==> config.mk <==
export PLATFORM = ihp-sg13g2
export DESIGN_NAME = n_bin_avg_wrapper
export DESIGN_NICKNAME = d
export VERILOG_FILES = /design/src/rtl/n_bin_avg_wrapper.sv
export SDC_FILE = /design/constraint.sdc
export NUM_CORES = 1
export LEC_CHECK = 0
export ABC_AREA = 1
export BUFFER_PORTS_ARGS = -buffer_cell sg13g2_buf_4
export CORE_MARGIN = 24
export CORE_UTILIZATION = 37
export CTS_BUF_LIST = sg13g2_buf_2 sg13g2_buf_4 sg13g2_buf_8
export DETAILED_ROUTE_END_ITERATION = 12
export PLACE_DENSITY_LB_ADDON = 0.05
export RECOVER_POWER = 100
export SLEW_MARGIN = 20
export SYNTH_ARGS = -nofsm -noshare
export SYNTH_HDL_FRONTEND = slang
export SYNTH_SLANG_ARGS = --single-unit
export TNS_END_PERCENT = 1
==> constraint.sdc <==
create_clock -name clk -period 4.18 [get_ports clk]
set_input_delay 0.627 -clock clk [delete_from_list [all_inputs] [get_ports clk]]
set_output_delay 0.627 -clock clk [all_outputs]
set_load 0.01 [all_outputs]
==> src/rtl/n_bin_avg_wrapper.sv <==
// Per-bin running average of framed FFT spectra over 2^k spectra.
// Build option AVG_ROUND_EN: round-half-up before the final shift.
module n_bin_avg_wrapper #(
  parameter int N         = 16,
  parameter int N_out     = 8,
  parameter int SUM_WIDTH = 32,
  parameter int BINS      = 4
) (
  input  logic                                  clk,
  input  logic                                  arest_n,
  input  logic                                  fft_ready,
  input  logic signed [N-1:0]                   in_data,
  input  logic [7:0]                            N_AVGS_in,
  output logic                                  valid,
  output logic [BINS*N/N_out-1:0][N_out-1:0]    out_data
);

  localparam int BW = $clog2(BINS);
  localparam logic [BW-1:0] LAST = BW'(BINS - 1);

  logic                        cap;
  logic [BW-1:0]               bin_cnt;
  logic [7:0]                  spec_cnt;
  logic [2:0]                  k;
  logic [2:0]                  k_in;
  logic signed [SUM_WIDTH-1:0] acc [BINS];
  logic signed [SUM_WIDTH-1:0] fin [BINS];
  logic signed [SUM_WIDTH-1:0] ext;
  logic signed [SUM_WIDTH-1:0] rnd;
  logic [BINS*N-1:0]           avg_flat;
  logic                        last_bin;
  logic                        start;
  logic                        mid;
  logic                        wrap;
  logic                        done;

  assign ext = {{(SUM_WIDTH-N){in_data[N-1]}}, in_data};

  // Highest set bit wins, so 0 maps to k=0 and non-powers round down.
  always_comb begin
    k_in = '0;
    for (int i = 0; i < 8; i++)
      if (N_AVGS_in[i]) k_in = 3'(i);
  end

`ifdef AVG_ROUND_EN
  assign rnd = (k == 3'd0) ? '0 :
               (SUM_WIDTH'(1) << (k - 3'd1));
`else
  assign rnd = '0;
`endif

  assign last_bin = cap && (bin_cnt == LAST);
  assign start    = !cap && fft_ready;
  assign mid      = cap && !last_bin;
  assign done     = last_bin &&
                    ((spec_cnt + 8'd1) == (8'd1 << k));
  assign wrap     = last_bin && !done;

  // The last bin is still in flight on the completion edge.
  always_comb begin
    avg_flat = '0;
    for (int b = 0; b < BINS; b++) begin
      fin[b] = acc[b] + rnd;
      if (b == BINS - 1) fin[b] = fin[b] + ext;
      avg_flat[b*N +: N] = N'(fin[b] >>> k);
    end
  end

  always_ff @(posedge clk) begin
    if (arest_n) begin
      cap      <= 1'b0;
      bin_cnt  <= '0;
      spec_cnt <= '0;
      k        <= '0;
      valid    <= 1'b0;
      out_data <= '0;
      for (int b = 0; b < BINS; b++) acc[b] <= '0;
    end else begin
      valid <= 1'b0;
      unique case (1'b1)
        start: begin
          acc[0]  <= acc[0] + ext;
          cap     <= 1'b1;
          bin_cnt <= BW'(1);
          if (spec_cnt == 8'd0) k <= k_in;
        end
        mid: begin
          acc[bin_cnt] <= acc[bin_cnt] + ext;
          bin_cnt      <= bin_cnt + BW'(1);
        end
        wrap: begin
          acc[LAST] <= acc[LAST] + ext;
          cap       <= 1'b0;
          bin_cnt   <= '0;
          spec_cnt  <= spec_cnt + 8'd1;
        end
        done: begin
          for (int b = 0; b < BINS; b++) acc[b] <= '0;
          cap      <= 1'b0;
          bin_cnt  <= '0;
          spec_cnt <= '0;
          valid    <= 1'b1;
          out_data <= avg_flat;
        end
        default: ;
      endcase
    end
  end

endmodule

== Word level (Yosys, flattened, before mapping) ==
Memory sizes are Yosys's and may differ from the RTL's. A register that Yosys moved wholly into a read port is not among the register bits.
Cells that the tools add are included.
Widths: inputs -> output; s select.
Cells by class
  equality and inequality tests: 2
  multiplexer cells: 35
  reduce and logical (&&, ||, !) cells: 15
  shifts and indexed selects: 5
  bitwise logic cells: 6
  add/sub/neg operators: 6
Operator list (number)
  $mux 32: 7
  $add 32x16->32: 4
  $sshr 32x3->16: 4
  $reduce_or 32->1: 1
  $mux 1: 16
  $pmux 8 s2: 1
  $mux 3: 4
  $mux 2: 5
  $add 8x1->8 const B: 1
  $eq 8x8->1: 1
  $logic_not 8->1: 1
  $shl 1x3->8 const A: 1
  $or 1x1->1: 6
  $pmux 2 s3: 1
  $logic_and 1x1->1: 5
  $reduce_bool 2->1: 2
  $logic_not 1->1: 3
  $reduce_bool 3->1: 1
  $add 2x1->2 const B: 1
  $eq 2x2->1 const B: 1
  $pmux 1 s2: 1
  $reduce_and 2->1: 1
  $reduce_or 2->1: 1
Storage, ports and cells
  memory bits (writable): 128
  input port bits: 27
  word-level logic and storage cells: 83
  register bits after elaboration: 79
  memories: 1
Memories
  acc: depth 4, bits a word 32, rd ports 5, clocked after memory_dff 1, write ports 4, RTL line 26  | logic signed [SUM_WIDTH-1:0] acc [BINS];

== Depth between registers and ports, before layout ==
Gate-level depths: netlist (run 1).
  word-level depth: 10
  gate-level depth with buffers: 29
  mapped depth without buffers: 28

== Worst setup path after synthesis (run 1) ==
No wires, ideal clock.
  path type: in2reg
  from: in in_data[0]
  to: reg out_data[63] in the netlist's numbering
  slack: 1.539 ns
  setup time: 0.118 ns
  path buffers: 1
  stages on the path: 26
  arrival time: 2.524 ns
  path through: buf_16 > nand2_2 > o21ai_1 > nand2_2 > nand2_2 > nand3_1 > nand2_2 > nand3_1 > nand2_2 > nand3_1 > nand2_2 > nand3_1 > nand2_2 > nand3_1 > nand2_2 > nand3_1 > a21oi_2 > nand4_1 > nand2_2 > nand3_1 > nand2_2 > nand2_2 > nand3_1 > nand3_1 > nand2_2 > nand2_2
Between the ends
  word-level cells in the longest chain between the ends: 2
RTL lines
  start: declaration: RTL line 12  | input logic signed [N-1:0] in_data,
  $add 32x16->32: RTL line 65  | if (b == BINS - 1) fin[b] = fin[b] + ext;
  $sshr 32x3->16: RTL line 66  | avg_flat[b*N +: N] = N'(fin[b] >>> k);
  end signal: assignment: RTL line 104  | out_data <= avg_flat;
  end: declaration: RTL line 15  | output logic [BINS*N/N_out-1:0][N_out-1:0] out_data
Every way passes these cells.
A chain may end at the register's enable or synchronous reset.

==> impl_metrics.tcl, run 1 <==
set metrics [dict create \
    outcome "finished with violations" \
    failed_checks "fanout limit" \
    grt_pass1_wl_um 89200 \
    finalMaxSlewViolations 0 \
    place_hpwl_um 50800 \
    synth_comb_area_leader "simple AND/OR/NAND/NOR gates" \
    rows 66 \
    worstPathRequired_ns 4.36 \
    synth_seq_area_share_pct 35.5 \
    hp-class "flip-flop to flip-flop" \
    clk_path_buf_depth 3 \
    ios 92 \
    cp_max_fo 8 \
    clock_latency_ns 0.31 \
    slowest_delay_ns 0.34 \
    setup_slack_ns 1.00 \
    gp_congestion 0.496 \
    grt_pass1_vias 13100 \
    final_util_pct 42.2 \
    syn_area_per_cell_um2 12.0 \
    p_per_area_nw_per_um2 177 \
    postCtsSetupBuffers 0 \
    yosys_register_bits 173 \
    drv_cap 0 \
    min_period_ns 3.18 \
    yosysWarnings 1 \
    cts.sinks 173 \
    fillers 4179 \
    hold_viol 0 \
    synth_flop_cell "dfrbpq_1" \
    drt_iter0_drc 607 \
    synthSimpleGateAreaFrac_pct 27.8 \
    min_period_over_period_pct 76.0 \
    post_drt_wl_per_cell_um 25.8 \
    cts-resized-gates 0 \
    nWellTaps 0 \
    yosys-top-cells-count "nand2_1 (456), o21ai_1 (316), inv_1 (247), dfrbpq_1 (173), nor2_1 (150)" \
    wirelength_um 59700 \
    drt-pass1-iter-count 4 \
    setup_violations 0 \
    yosys.area.top_type_share_pct 35.5 \
    cp-start-kind "flip-flop" \
    port_buffers 90 \
    drive_above_1_share_pct 4.29 \
    clk_pin_slew_ns 0.03 \
    die_area_um2 91300 \
    cts_hold_buf 0 \
    yosys.cell_count.top_type "nand2_1" \
    area_growth_pct 12.0 \
    synth_xor_area_share_pct 4.25 \
    crit_top_cell "nand2_1" \
    root_buffer "buf_8" \
    max_slew_margin_pct 67.6 \
    start_util_pct 37.7 \
    synth_area_leaders "dfrbpq_1 (35%), nand2_1 (14%), o21ai_1 (12%)" \
    finalSetupTns_ns 0 \
    power_mw 4.72 \
    routed_via_density 5.58 \
    crit_buf_inv 3 \
    h-tree-depth 5 \
    fmax_mhz 315 \
    grt_max_degree 17 \
    cts_buffers 49 \
    leakagePower_nw 2360 \
    antenna_found_initial 0 \
    synth_compound_area_share_pct 20.1 \
    synth.area.mux_share_pct 0.608 \
    worst_pin_slew_ns 0.812 \
    rsz0062_at_grt "no" \
    grt_usage_pct 8.57 \
    pre_cts_ws_ns 0.917 \
    endpoint_kind "flip-flop" \
    postRouteAntennaNets 0 \
    ir_worst_vdd_uv 14400 \
    yosysTopAreaCell "dfrbpq_1" \
    synthDistinctLibCells 33 \
    worstSetupPathType "flip-flop to flip-flop" \
    drc 0 \
    cts_tree "done" \
    nets 2325 \
    cp.arrival_ns 3.35 \
    antenna_cells 0 \
    dpl_cell_area_um2 26000 \
    fp.dieW_um 302 \
    die_h_um 302 \
    multi_input_area_um2 12500 \
    via_count 12900 \
    syn_area_um2 23900 \
    coreArea_um2 63300 \
    slowest_stage "dfrbpq_1" \
    design_area_um2 26700 \
    drv_fanout 1 \
    syn-instance-count 1995 \
    ff_latch_area_um2 8480 \
    cp_top_family "simple AND/OR/NAND/NOR gates" \
    grt-ovfl-total 0 \
    clock_skew_ns 0.00705 \
]
## routing by layer
layer,up-vias,wire length [um],track usage (%)
Metal1,6965,-,-
Metal2,5710,27000,18.0
Metal3,211,31300,16.3
Metal4,0,1400,0.0472
Metal5,-,0,0
## logic make-up (layout without fill, tap and decap cells)
logic type	count (synthesis)	after routing
multiplexers	8	8
AND/OR/NAND/NOR	839	839
flip-flops	173	173
buffers and inverters	399	541
XOR/XNOR	70	70
other	1	173
AO/OA/AOI/OAI	505	505
## registers in the layout, indices dropped and copies added (netlist names), named ones only
name / count
k: 3
cap: 1
spec_cnt: 8
out_data: 64
bin_cnt: 2
acc: 92
valid: 1
## area by class of cell
cell class | instances | share of cell area [%]
clock buffer | 49 | 4.32
clock inverter | 13 | 0.265
inverter | 253 | 5.21
multi-input combinational | 1422 | 46.8
sequential | 173 | 31.7
tie | 173 | 4.69
timing repair buffer | 226 | 7.03
## layout by cell type (no fill, tap or decap), drive strengths merged, types with 8 or more instances in the layout
cell         netlist  final
nand3             94     94
dlygate4sd2        0     11
a221oi            13     13
nor2             151    151
tiehi              1    173
nor2b             25     25
buf              146    264
mux2               8      8
nor3              10     10
a21oi            122    122
a21o              18     18
inv              253    266
xor2              29     29
and2              11     11
xnor2             41     41
nand2b            42     42
a22oi             36     36
o21ai            316    316
nand2            491    491
dfrbpq           173    173
## worst paths after layout
path                                   from                         to  slack, ns  cells after the start
hold reg to reg   out_data[25]$_SDFFE_PP0P_  out_data[25]$_SDFFE_PP0P_       0.29                      2
setup / recovery                  flip-flop   acc[2][22]$_SDFFCE_PN0P_       1.00                     27
hold / removal    out_data[25]$_SDFFE_PP0P_  out_data[25]$_SDFFE_PP0P_       0.29                      2
setup reg to reg                  flip-flop   acc[2][22]$_SDFFCE_PN0P_       1.00                     27
## report_power, final
group	internal, mW	switching, mW	total, mW
logic	0.304	0.601	0.905
clock network	0.868	0.538	1.41
registers	2.34	0.0715	2.41
## worst reg2reg max path, stage by stage, from the launching register on
cell and delay [ns]:
dfrbpq_1 0.34, buf_1 0.26, buf_1 0.19, a21oi_1 0.09, o21ai_1 0.08, a21oi_1 0.10
nor2b_1 0.10, nand2_1 0.07, nand2_1 0.08, nand2_1 0.09, nand3_1 0.10, nand3_1 0.15
nand2_1 0.10, nand3_1 0.08, nand2_1 0.07, nand2_1 0.07, a22oi_1 0.12, nand2_1 0.07
a22oi_1 0.18, nand2b_2 0.08, nand2_1 0.06, nand2_1 0.06, nand2_1 0.08, nand2_1 0.07
nand2_1 0.05, xor2_1 0.16, inv_2 0.05, o21ai_1 0.09
## through the flow
step	std cells	hold WS, ns
final	2309	0.285
after global routing	2309	0.298
after CTS	2309	0.291
after detailed placement	2247	0.282
after global placement	2247	0.278
after floorplan	2167	0.268
(Power assumes the default switching activity.)
==> run 2, diff against run 1 <==
==> constraint.sdc (replaced) <==
create_clock -name clk -period 2.95 [get_ports clk]
set_input_delay 0.4425 -clock clk [delete_from_list [all_inputs] [get_ports clk]]
set_output_delay 0.4425 -clock clk [all_outputs]
set_load 0.01 [all_outputs]
==> run 2 against run 1 <==
Largest cell class unchanged. Global-route usage about the same. Maximum frequency increased by 18%. First-iteration DRC count decreased by 9.9%. The run still ends with fanout limit unresolved. Worst hold slack improved by 0.0029 ns. Critical path depth decreased by 1. Worst setup slack got worse by 0.75 ns. Clock skew increased by 0.0031 ns. Wire length increased by 1.1%. Utilization increased by 0.65 points. Sequential share of layout area decreased by 0.47 points. Sequential power increased by 42%. Die area unchanged.
==> impl_metrics.tcl, run 2 (synthesized netlist as in run 1, its figures left out) <==
set metrics [dict create \
    outcome "finished with violations" \
    failed_checks "fanout limit" \
    crit_top_cell "nand2_1" \
    routed_via_density 5.55 \
    reg2reg_to "acc[1][22]$_SDFFCE_PN0P_" \
    setup_slack_ns 0.254 \
    max_slew_margin_pct 80.1 \
    hold_viol 0 \
    root_buffer "buf_8" \
    post_drt_wl_per_cell_um 25.7 \
    grt_pass1_wl_um 89800 \
    holdPathStages 2 \
    worstSetupPathType "flip-flop to flip-flop" \
    rows 66 \
    cts_tree "done" \
    nWellTaps 0 \
    clk_path_buf_depth 3 \
    clk_pin_slew_ns 0.03 \
    gp_congestion 0.495 \
    die_h_um 302 \
    via_count 13000 \
    clock_skew_ns 0.0101 \
    hp-class "flip-flop to flip-flop" \
    worst_pin_slew_ns 0.498 \
    dpl.cell_count 2272 \
    endpoint_kind "flip-flop" \
    postRouteAntennaNets 0 \
    cp.arrival_ns 2.88 \
    cts.sinks 173 \
    nets 2360 \
    grt_max_degree 17 \
    reg2reg_depth 26 \
    start_util_pct 37.7 \
    drt-pass1-iter-count 5 \
    worstHoldStart "out_data[16]$_SDFFE_PP0P_" \
    fin_cells 2344 \
    p_per_area_nw_per_um2 248 \
    grt_usage_pct 8.62 \
    cp-start-kind "flip-flop" \
    antenna_cells 0 \
    top_register "acc" \
    place_hpwl_um 51100 \
    min_delay_worst_endpoint "out_data[16]$_SDFFE_PP0P_" \
    grt-ovfl-total 0 \
    wirelength_um 60300 \
    finalSetupTns_ns 0 \
    leakagePower_nw 2320 \
    setup_violations 0 \
    clock_latency_ns 0.32 \
    die_area_um2 91300 \
    cts_buffers 49 \
    final_cell_mix "nand2_1 (459), o21ai_1 (316), inv_1 (260)" \
    ios 92 \
    fp.dieW_um 302 \
    fmax_mhz 371 \
    crit_buf_inv 2 \
    h-tree-depth 5 \
    grt_pass1_vias 13300 \
    fillers 4236 \
    pre_cts_ws_ns -0.0151 \
    drive_above_1_share_pct 5.46 \
    ir_worst_vdd_uv 5220 \
    finalMaxSlewViolations 0 \
    coreArea_um2 63300 \
    area_growth_pct 13.7 \
    antenna_found_initial 0 \
    cts_hold_buf 0 \
    reg2reg_slack_ns 0.25 \
    largest_reg_flops 92 \
    drv_fanout 1 \
    drc 0 \
    rsz0062_at_grt "yes" \
    cp_top_family "simple AND/OR/NAND/NOR gates" \
    slowest_stage "dfrbpq_2" \
    drv_cap 0 \
    cp_max_fo 5 \
    reg_top3 "acc (92), out_data (64), spec_cnt (8)" \
    min_period_over_period_pct 91.4 \
    drt_iter0_drc 547 \
    min_period_ns 2.70 \
    final_common_cell "nand2_1" \
    slowest_delay_ns 0.27 \
    port_buffers 90 \
    worstPathRequired_ns 3.13 \
]
[run 2: cell count changes in the layout (fill, tap and decap cells not counted), sizes merged]
cell	previous run	this run
dlygate4sd2	11	14
buf	264	296
[run 2: how the worst max path moves through the flow]
stage | to | cells past startpoint
finish | acc[1][22]$_SDFFCE_PN0P_ | 26
global route | out_data[60]$_SDFFE_PP0P_ | 26
CTS | acc[1][22]$_SDFFCE_PN0P_ | 26
detailed placement | acc[0][22]$_DFFE_PP_ | 29
global placement | acc[0][22]$_DFFE_PP_ | 29
floorplan | out_data[63]$_SDFFE_PP0P_ | 26
[run 2: worst min-delay path: stages, from the launching register on]
cell and delay (ns):
dfrbpq_1 0.17, nand2_1 0.04, o21ai_1 0.04
[run 2: cell type report]
| cell class | instances | area, um2 | share of cell area, % |
|---|---|---|---|
| Multi-Input combinational cell | 1422 | 12600 | 46.3 |
| Tie cell | 173 | 1260 | 4.62 |
| Timing Repair Buffer | 261 | 2220 | 8.19 |
| Clock buffer | 49 | 1160 | 4.26 |
| Clock inverter | 13 | 70.8 | 0.261 |
| Sequential cell | 173 | 8480 | 31.2 |
| Inverter | 253 | 1400 | 5.14 |
[run 2: report_power, final]
group | switching [mW] | internal, mW | total [mW]
clock | 0.770 | 1.23 | 2.00
sequential | 0.102 | 3.31 | 3.42
combinational | 0.863 | 0.452 | 1.31
total | 1.73 | 5.00 | 6.73
[run 2: metal layers]
metal   vias to the layer above  wire, um  GRT usage, %
Metal1                     7024         -             -
Metal5                        -         0             0
Metal4                        0      1170        0.0425
Metal3                      164     31900          16.5
Metal2                     5822     27300          17.9
[run 2: through the flow]
| stage | utilization (%) | power [mW] | hold slack, ns | area [um2] |
|---|---|---|---|---|
| final | 42.9 | 6.73 | 0.288 | 27200 |
| after global routing | 42.9 | 7.06 | 0.299 | 27200 |
| after CTS | 43.4 | 6.76 | 0.297 | 27500 |
| after global placement | 41.4 | 4.74 | 0.283 | 26200 |
| after floorplan | - | 4.38 | 0.268 | 25100 |
| after detailed placement | 41.4 | 4.75 | 0.288 | 26200 |
[run 2: repair_timing]
| action | 4_1_cts | 5_1_grt |
|---|---|---|
| resized for setup | 0 | 6 |
| setup endpoints to repair | 0 | 29 |
| setup buffers | 0 | 10 |
==> run 3, diff against run 2 <==
--- a/config.mk
+++ b/config.mk
@@ -11,6 +11,7 @@
 export CORE_UTILIZATION = 37
 export CTS_BUF_LIST = sg13g2_buf_2 sg13g2_buf_4 sg13g2_buf_8
 export DETAILED_ROUTE_END_ITERATION = 12
+export MAX_ROUTING_LAYER = Metal4
 export PLACE_DENSITY_LB_ADDON = 0.05
 export RECOVER_POWER = 100
 export SLEW_MARGIN = 20
==> constraint.sdc (replaced) <==
create_clock -name clk -period 2.53 [get_ports clk]
set_input_delay 0.1265 -clock clk [delete_from_list [all_inputs] [get_ports clk]]
set_output_delay 0.1265 -clock clk [all_outputs]
set_load 0.01 [all_outputs]
==> run 3 against run 2 <==
The flow finishes with violations (fanout limit, setup timing). Sequential power grew 16%. Utilization grew 1.4 points. Non-clock buffer count grew 72. Global-route usage grew 3.5 points.
==> impl_metrics.tcl, run 3 (synthesized netlist as in run 1, its figures left out) <==
set metrics [dict create \
    endpoint_kind "flip-flop" \
    fmax_mhz 387 \
    worst_pin_slew_ns 0.659 \
    grt_pass1_wl_um 91300 \
    root_buffer "buf_8" \
    reg2reg_to "out_data[63]$_SDFFE_PP0P_" \
    clock_skew_ns 0.00838 \
    nets 2432 \
    cp_max_fo 3 \
    final_util_pct 44.3 \
    fp.dieW_um 302 \
    drv_cap 0 \
    grt_usage_pct 12.1 \
    hold_viol 0 \
    nWellTaps 0 \
    min_period_over_period_pct 102 \
    die_h_um 302 \
    place_hpwl_um 52000 \
    cp.arrival_ns 2.78 \
    cts_tree "done" \
    grt_max_degree 17 \
    drt-pass1-iter-count 4 \
    reg_top3 "acc (92), out_data (64), spec_cnt (8)" \
    top_register "acc" \
    failed_checks "fanout limit, setup timing" \
    largest_reg_flops 92 \
    final_cell_mix "nand2_1 (434), o21ai_1 (316), inv_1 (260)" \
    ir_worst_vdd_uv 4930 \
    drv_fanout 1 \
    min_delay_worst_endpoint "k[0]$_SDFFE_PP0P_" \
    cp-start-kind "flip-flop" \
    leakagePower_nw 2290 \
    area_growth_pct 17.4 \
    clk_pin_slew_ns 0.03 \
    drc 0 \
    port_buffers 90 \
    ios 92 \
    worstHoldStart "N_AVGS_in[5]" \
    drt_iter0_drc 625 \
    h-tree-depth 5 \
    grt-ovfl-total 0 \
    drive_above_1_share_pct 8.07 \
    cts_buffers 49 \
    antenna_cells 0 \
    routed_via_density 5.52 \
    min_period_ns 2.58 \
    antenna_found_initial 1 \
    cts.sinks 173 \
    setup_violations 9 \
    die_area_um2 91300 \
    reg2reg_depth 27 \
    holdPathStages 3 \
    gp_congestion 0.610 \
    power_mw 7.94 \
    setup_slack_ns -0.0514 \
    hp-class "input pin to flip-flop" \
    via_count 13300 \
    final_common_cell "nand2_1" \
    finalMaxSlewViolations 0 \
    coreArea_um2 63300 \
    post_drt_wl_per_cell_um 25.4 \
    r2r_start "acc[3][0]$_DFFE_PP_" \
    worstSetupPathType "flip-flop to flip-flop" \
    p_per_area_nw_per_um2 283 \
    worstPathRequired_ns 2.73 \
    grt_pass1_vias 13400 \
    wirelength_um 61300 \
    finalSetupTns_ns -0.164 \
    start_util_pct 37.7 \
    max_slew_margin_pct 73.7 \
    clock_latency_ns 0.31 \
    rows 66 \
    reg2reg_slack_ns -0.05 \
    clk_path_buf_depth 3 \
    outcome "finished with violations" \
    rsz0062_at_grt "yes" \
    postRouteAntennaNets 0 \
]
run 3: changes by cell type in the layout (fill, tap and decap cells not counted), sizes merged:
cell,delta
dlygate4sd2,+4
buf,+65
dlygate4sd3,+3
run 3: layer usage:
layer	vias to the layer above	track usage, %	routed length (um)
Metal1	7163	-	-
Metal2	5923	18.6	27500
Metal3	248	16.6	32100
Metal4	0	0.00943	1670
Metal5	-	-	0
run 3: repair_timing:
item / 4_1_cts / 5_1_grt
resized for setup: 4 / 36
pin swaps: 2 / 22
hold buffers: 3 / 0
endpoints found under the hold margin: 3 / 0
endpoints found under the setup margin: 12 / 118
setup buffers: 2 / 9
run 3: layout make-up:
cell class | instances | area, um2
clock buffer | 49 | 1160
clock inverter | 13 | 70.8
fill | 4143 | 35300
inverter | 253 | 1400
multi-input combinational | 1422 | 12700
sequential | 173 | 8480
tie | 173 | 1260
timing repair buffer | 333 | 2980
run 3: per-stage QoR:
step	std cells	worst slack [ns]	cell area, um2	hold slack [ns]
after CTS	2407	-0.0396	28200	0.0385
final	2416	-0.0514	28000	0.0799
after detailed placement	2340	-0.100	26900	0.282
after global routing	2416	-0.330	28000	0.0441
after floorplan	2167	0.288	25100	0.247
after global placement	2340	-0.0658	26900	0.280
run 3: power breakdown:
part           switching [mW]  internal, mW
Sequential              0.115          3.86
Clock                   0.878          1.43
Combinational            1.05         0.594
run 3: worst max-delay path, cell delays in order (launching register included):
cell      delay (ns)
dfrbpq_1        0.19
nand2_2         0.05
o21ai_1         0.18
nand2_2         0.09
nand2_2         0.05
nand3_1         0.10
nand2_2         0.05
nand3_1         0.11
nand2_2         0.06
nand3_1         0.11
nand2_2         0.06
nand3_1         0.11
nand2_2         0.05
nand3_1         0.11
nand2_2         0.06
nand3_1         0.10
buf_4           0.10
a21oi_2         0.10
nand4_1         0.12
buf_2           0.12
nand2_2         0.04
nand2_2         0.06
nand3_1         0.07
nand2_1         0.07
a21oi_1         0.08
nand3_1         0.13
nand2_2         0.05
nand2_2         0.04
run 3: worst max-delay path by stage:
stage,start,endpoint,slack [ns],cells after the start
3_5_place_dp,in_data[0],acc[0][21]$_DFFE_PP_,-0.10,26
6_report,acc[3][0]$_DFFE_PP_,out_data[63]$_SDFFE_PP0P_,-0.05,27
4_1_cts,acc[3][1]$_DFFE_PP_,out_data[63]$_SDFFE_PP0P_,-0.04,26
5_1_grt,flip-flop,acc[0][19]$_DFFE_PP_,-0.33,26
2_1_floorplan,acc[3][0]$_DFFE_PP_,out_data[63]$_SDFFE_PP0P_,0.29,26
3_3_place_gp,in_data[0],acc[0][22]$_DFFE_PP_,-0.07,29
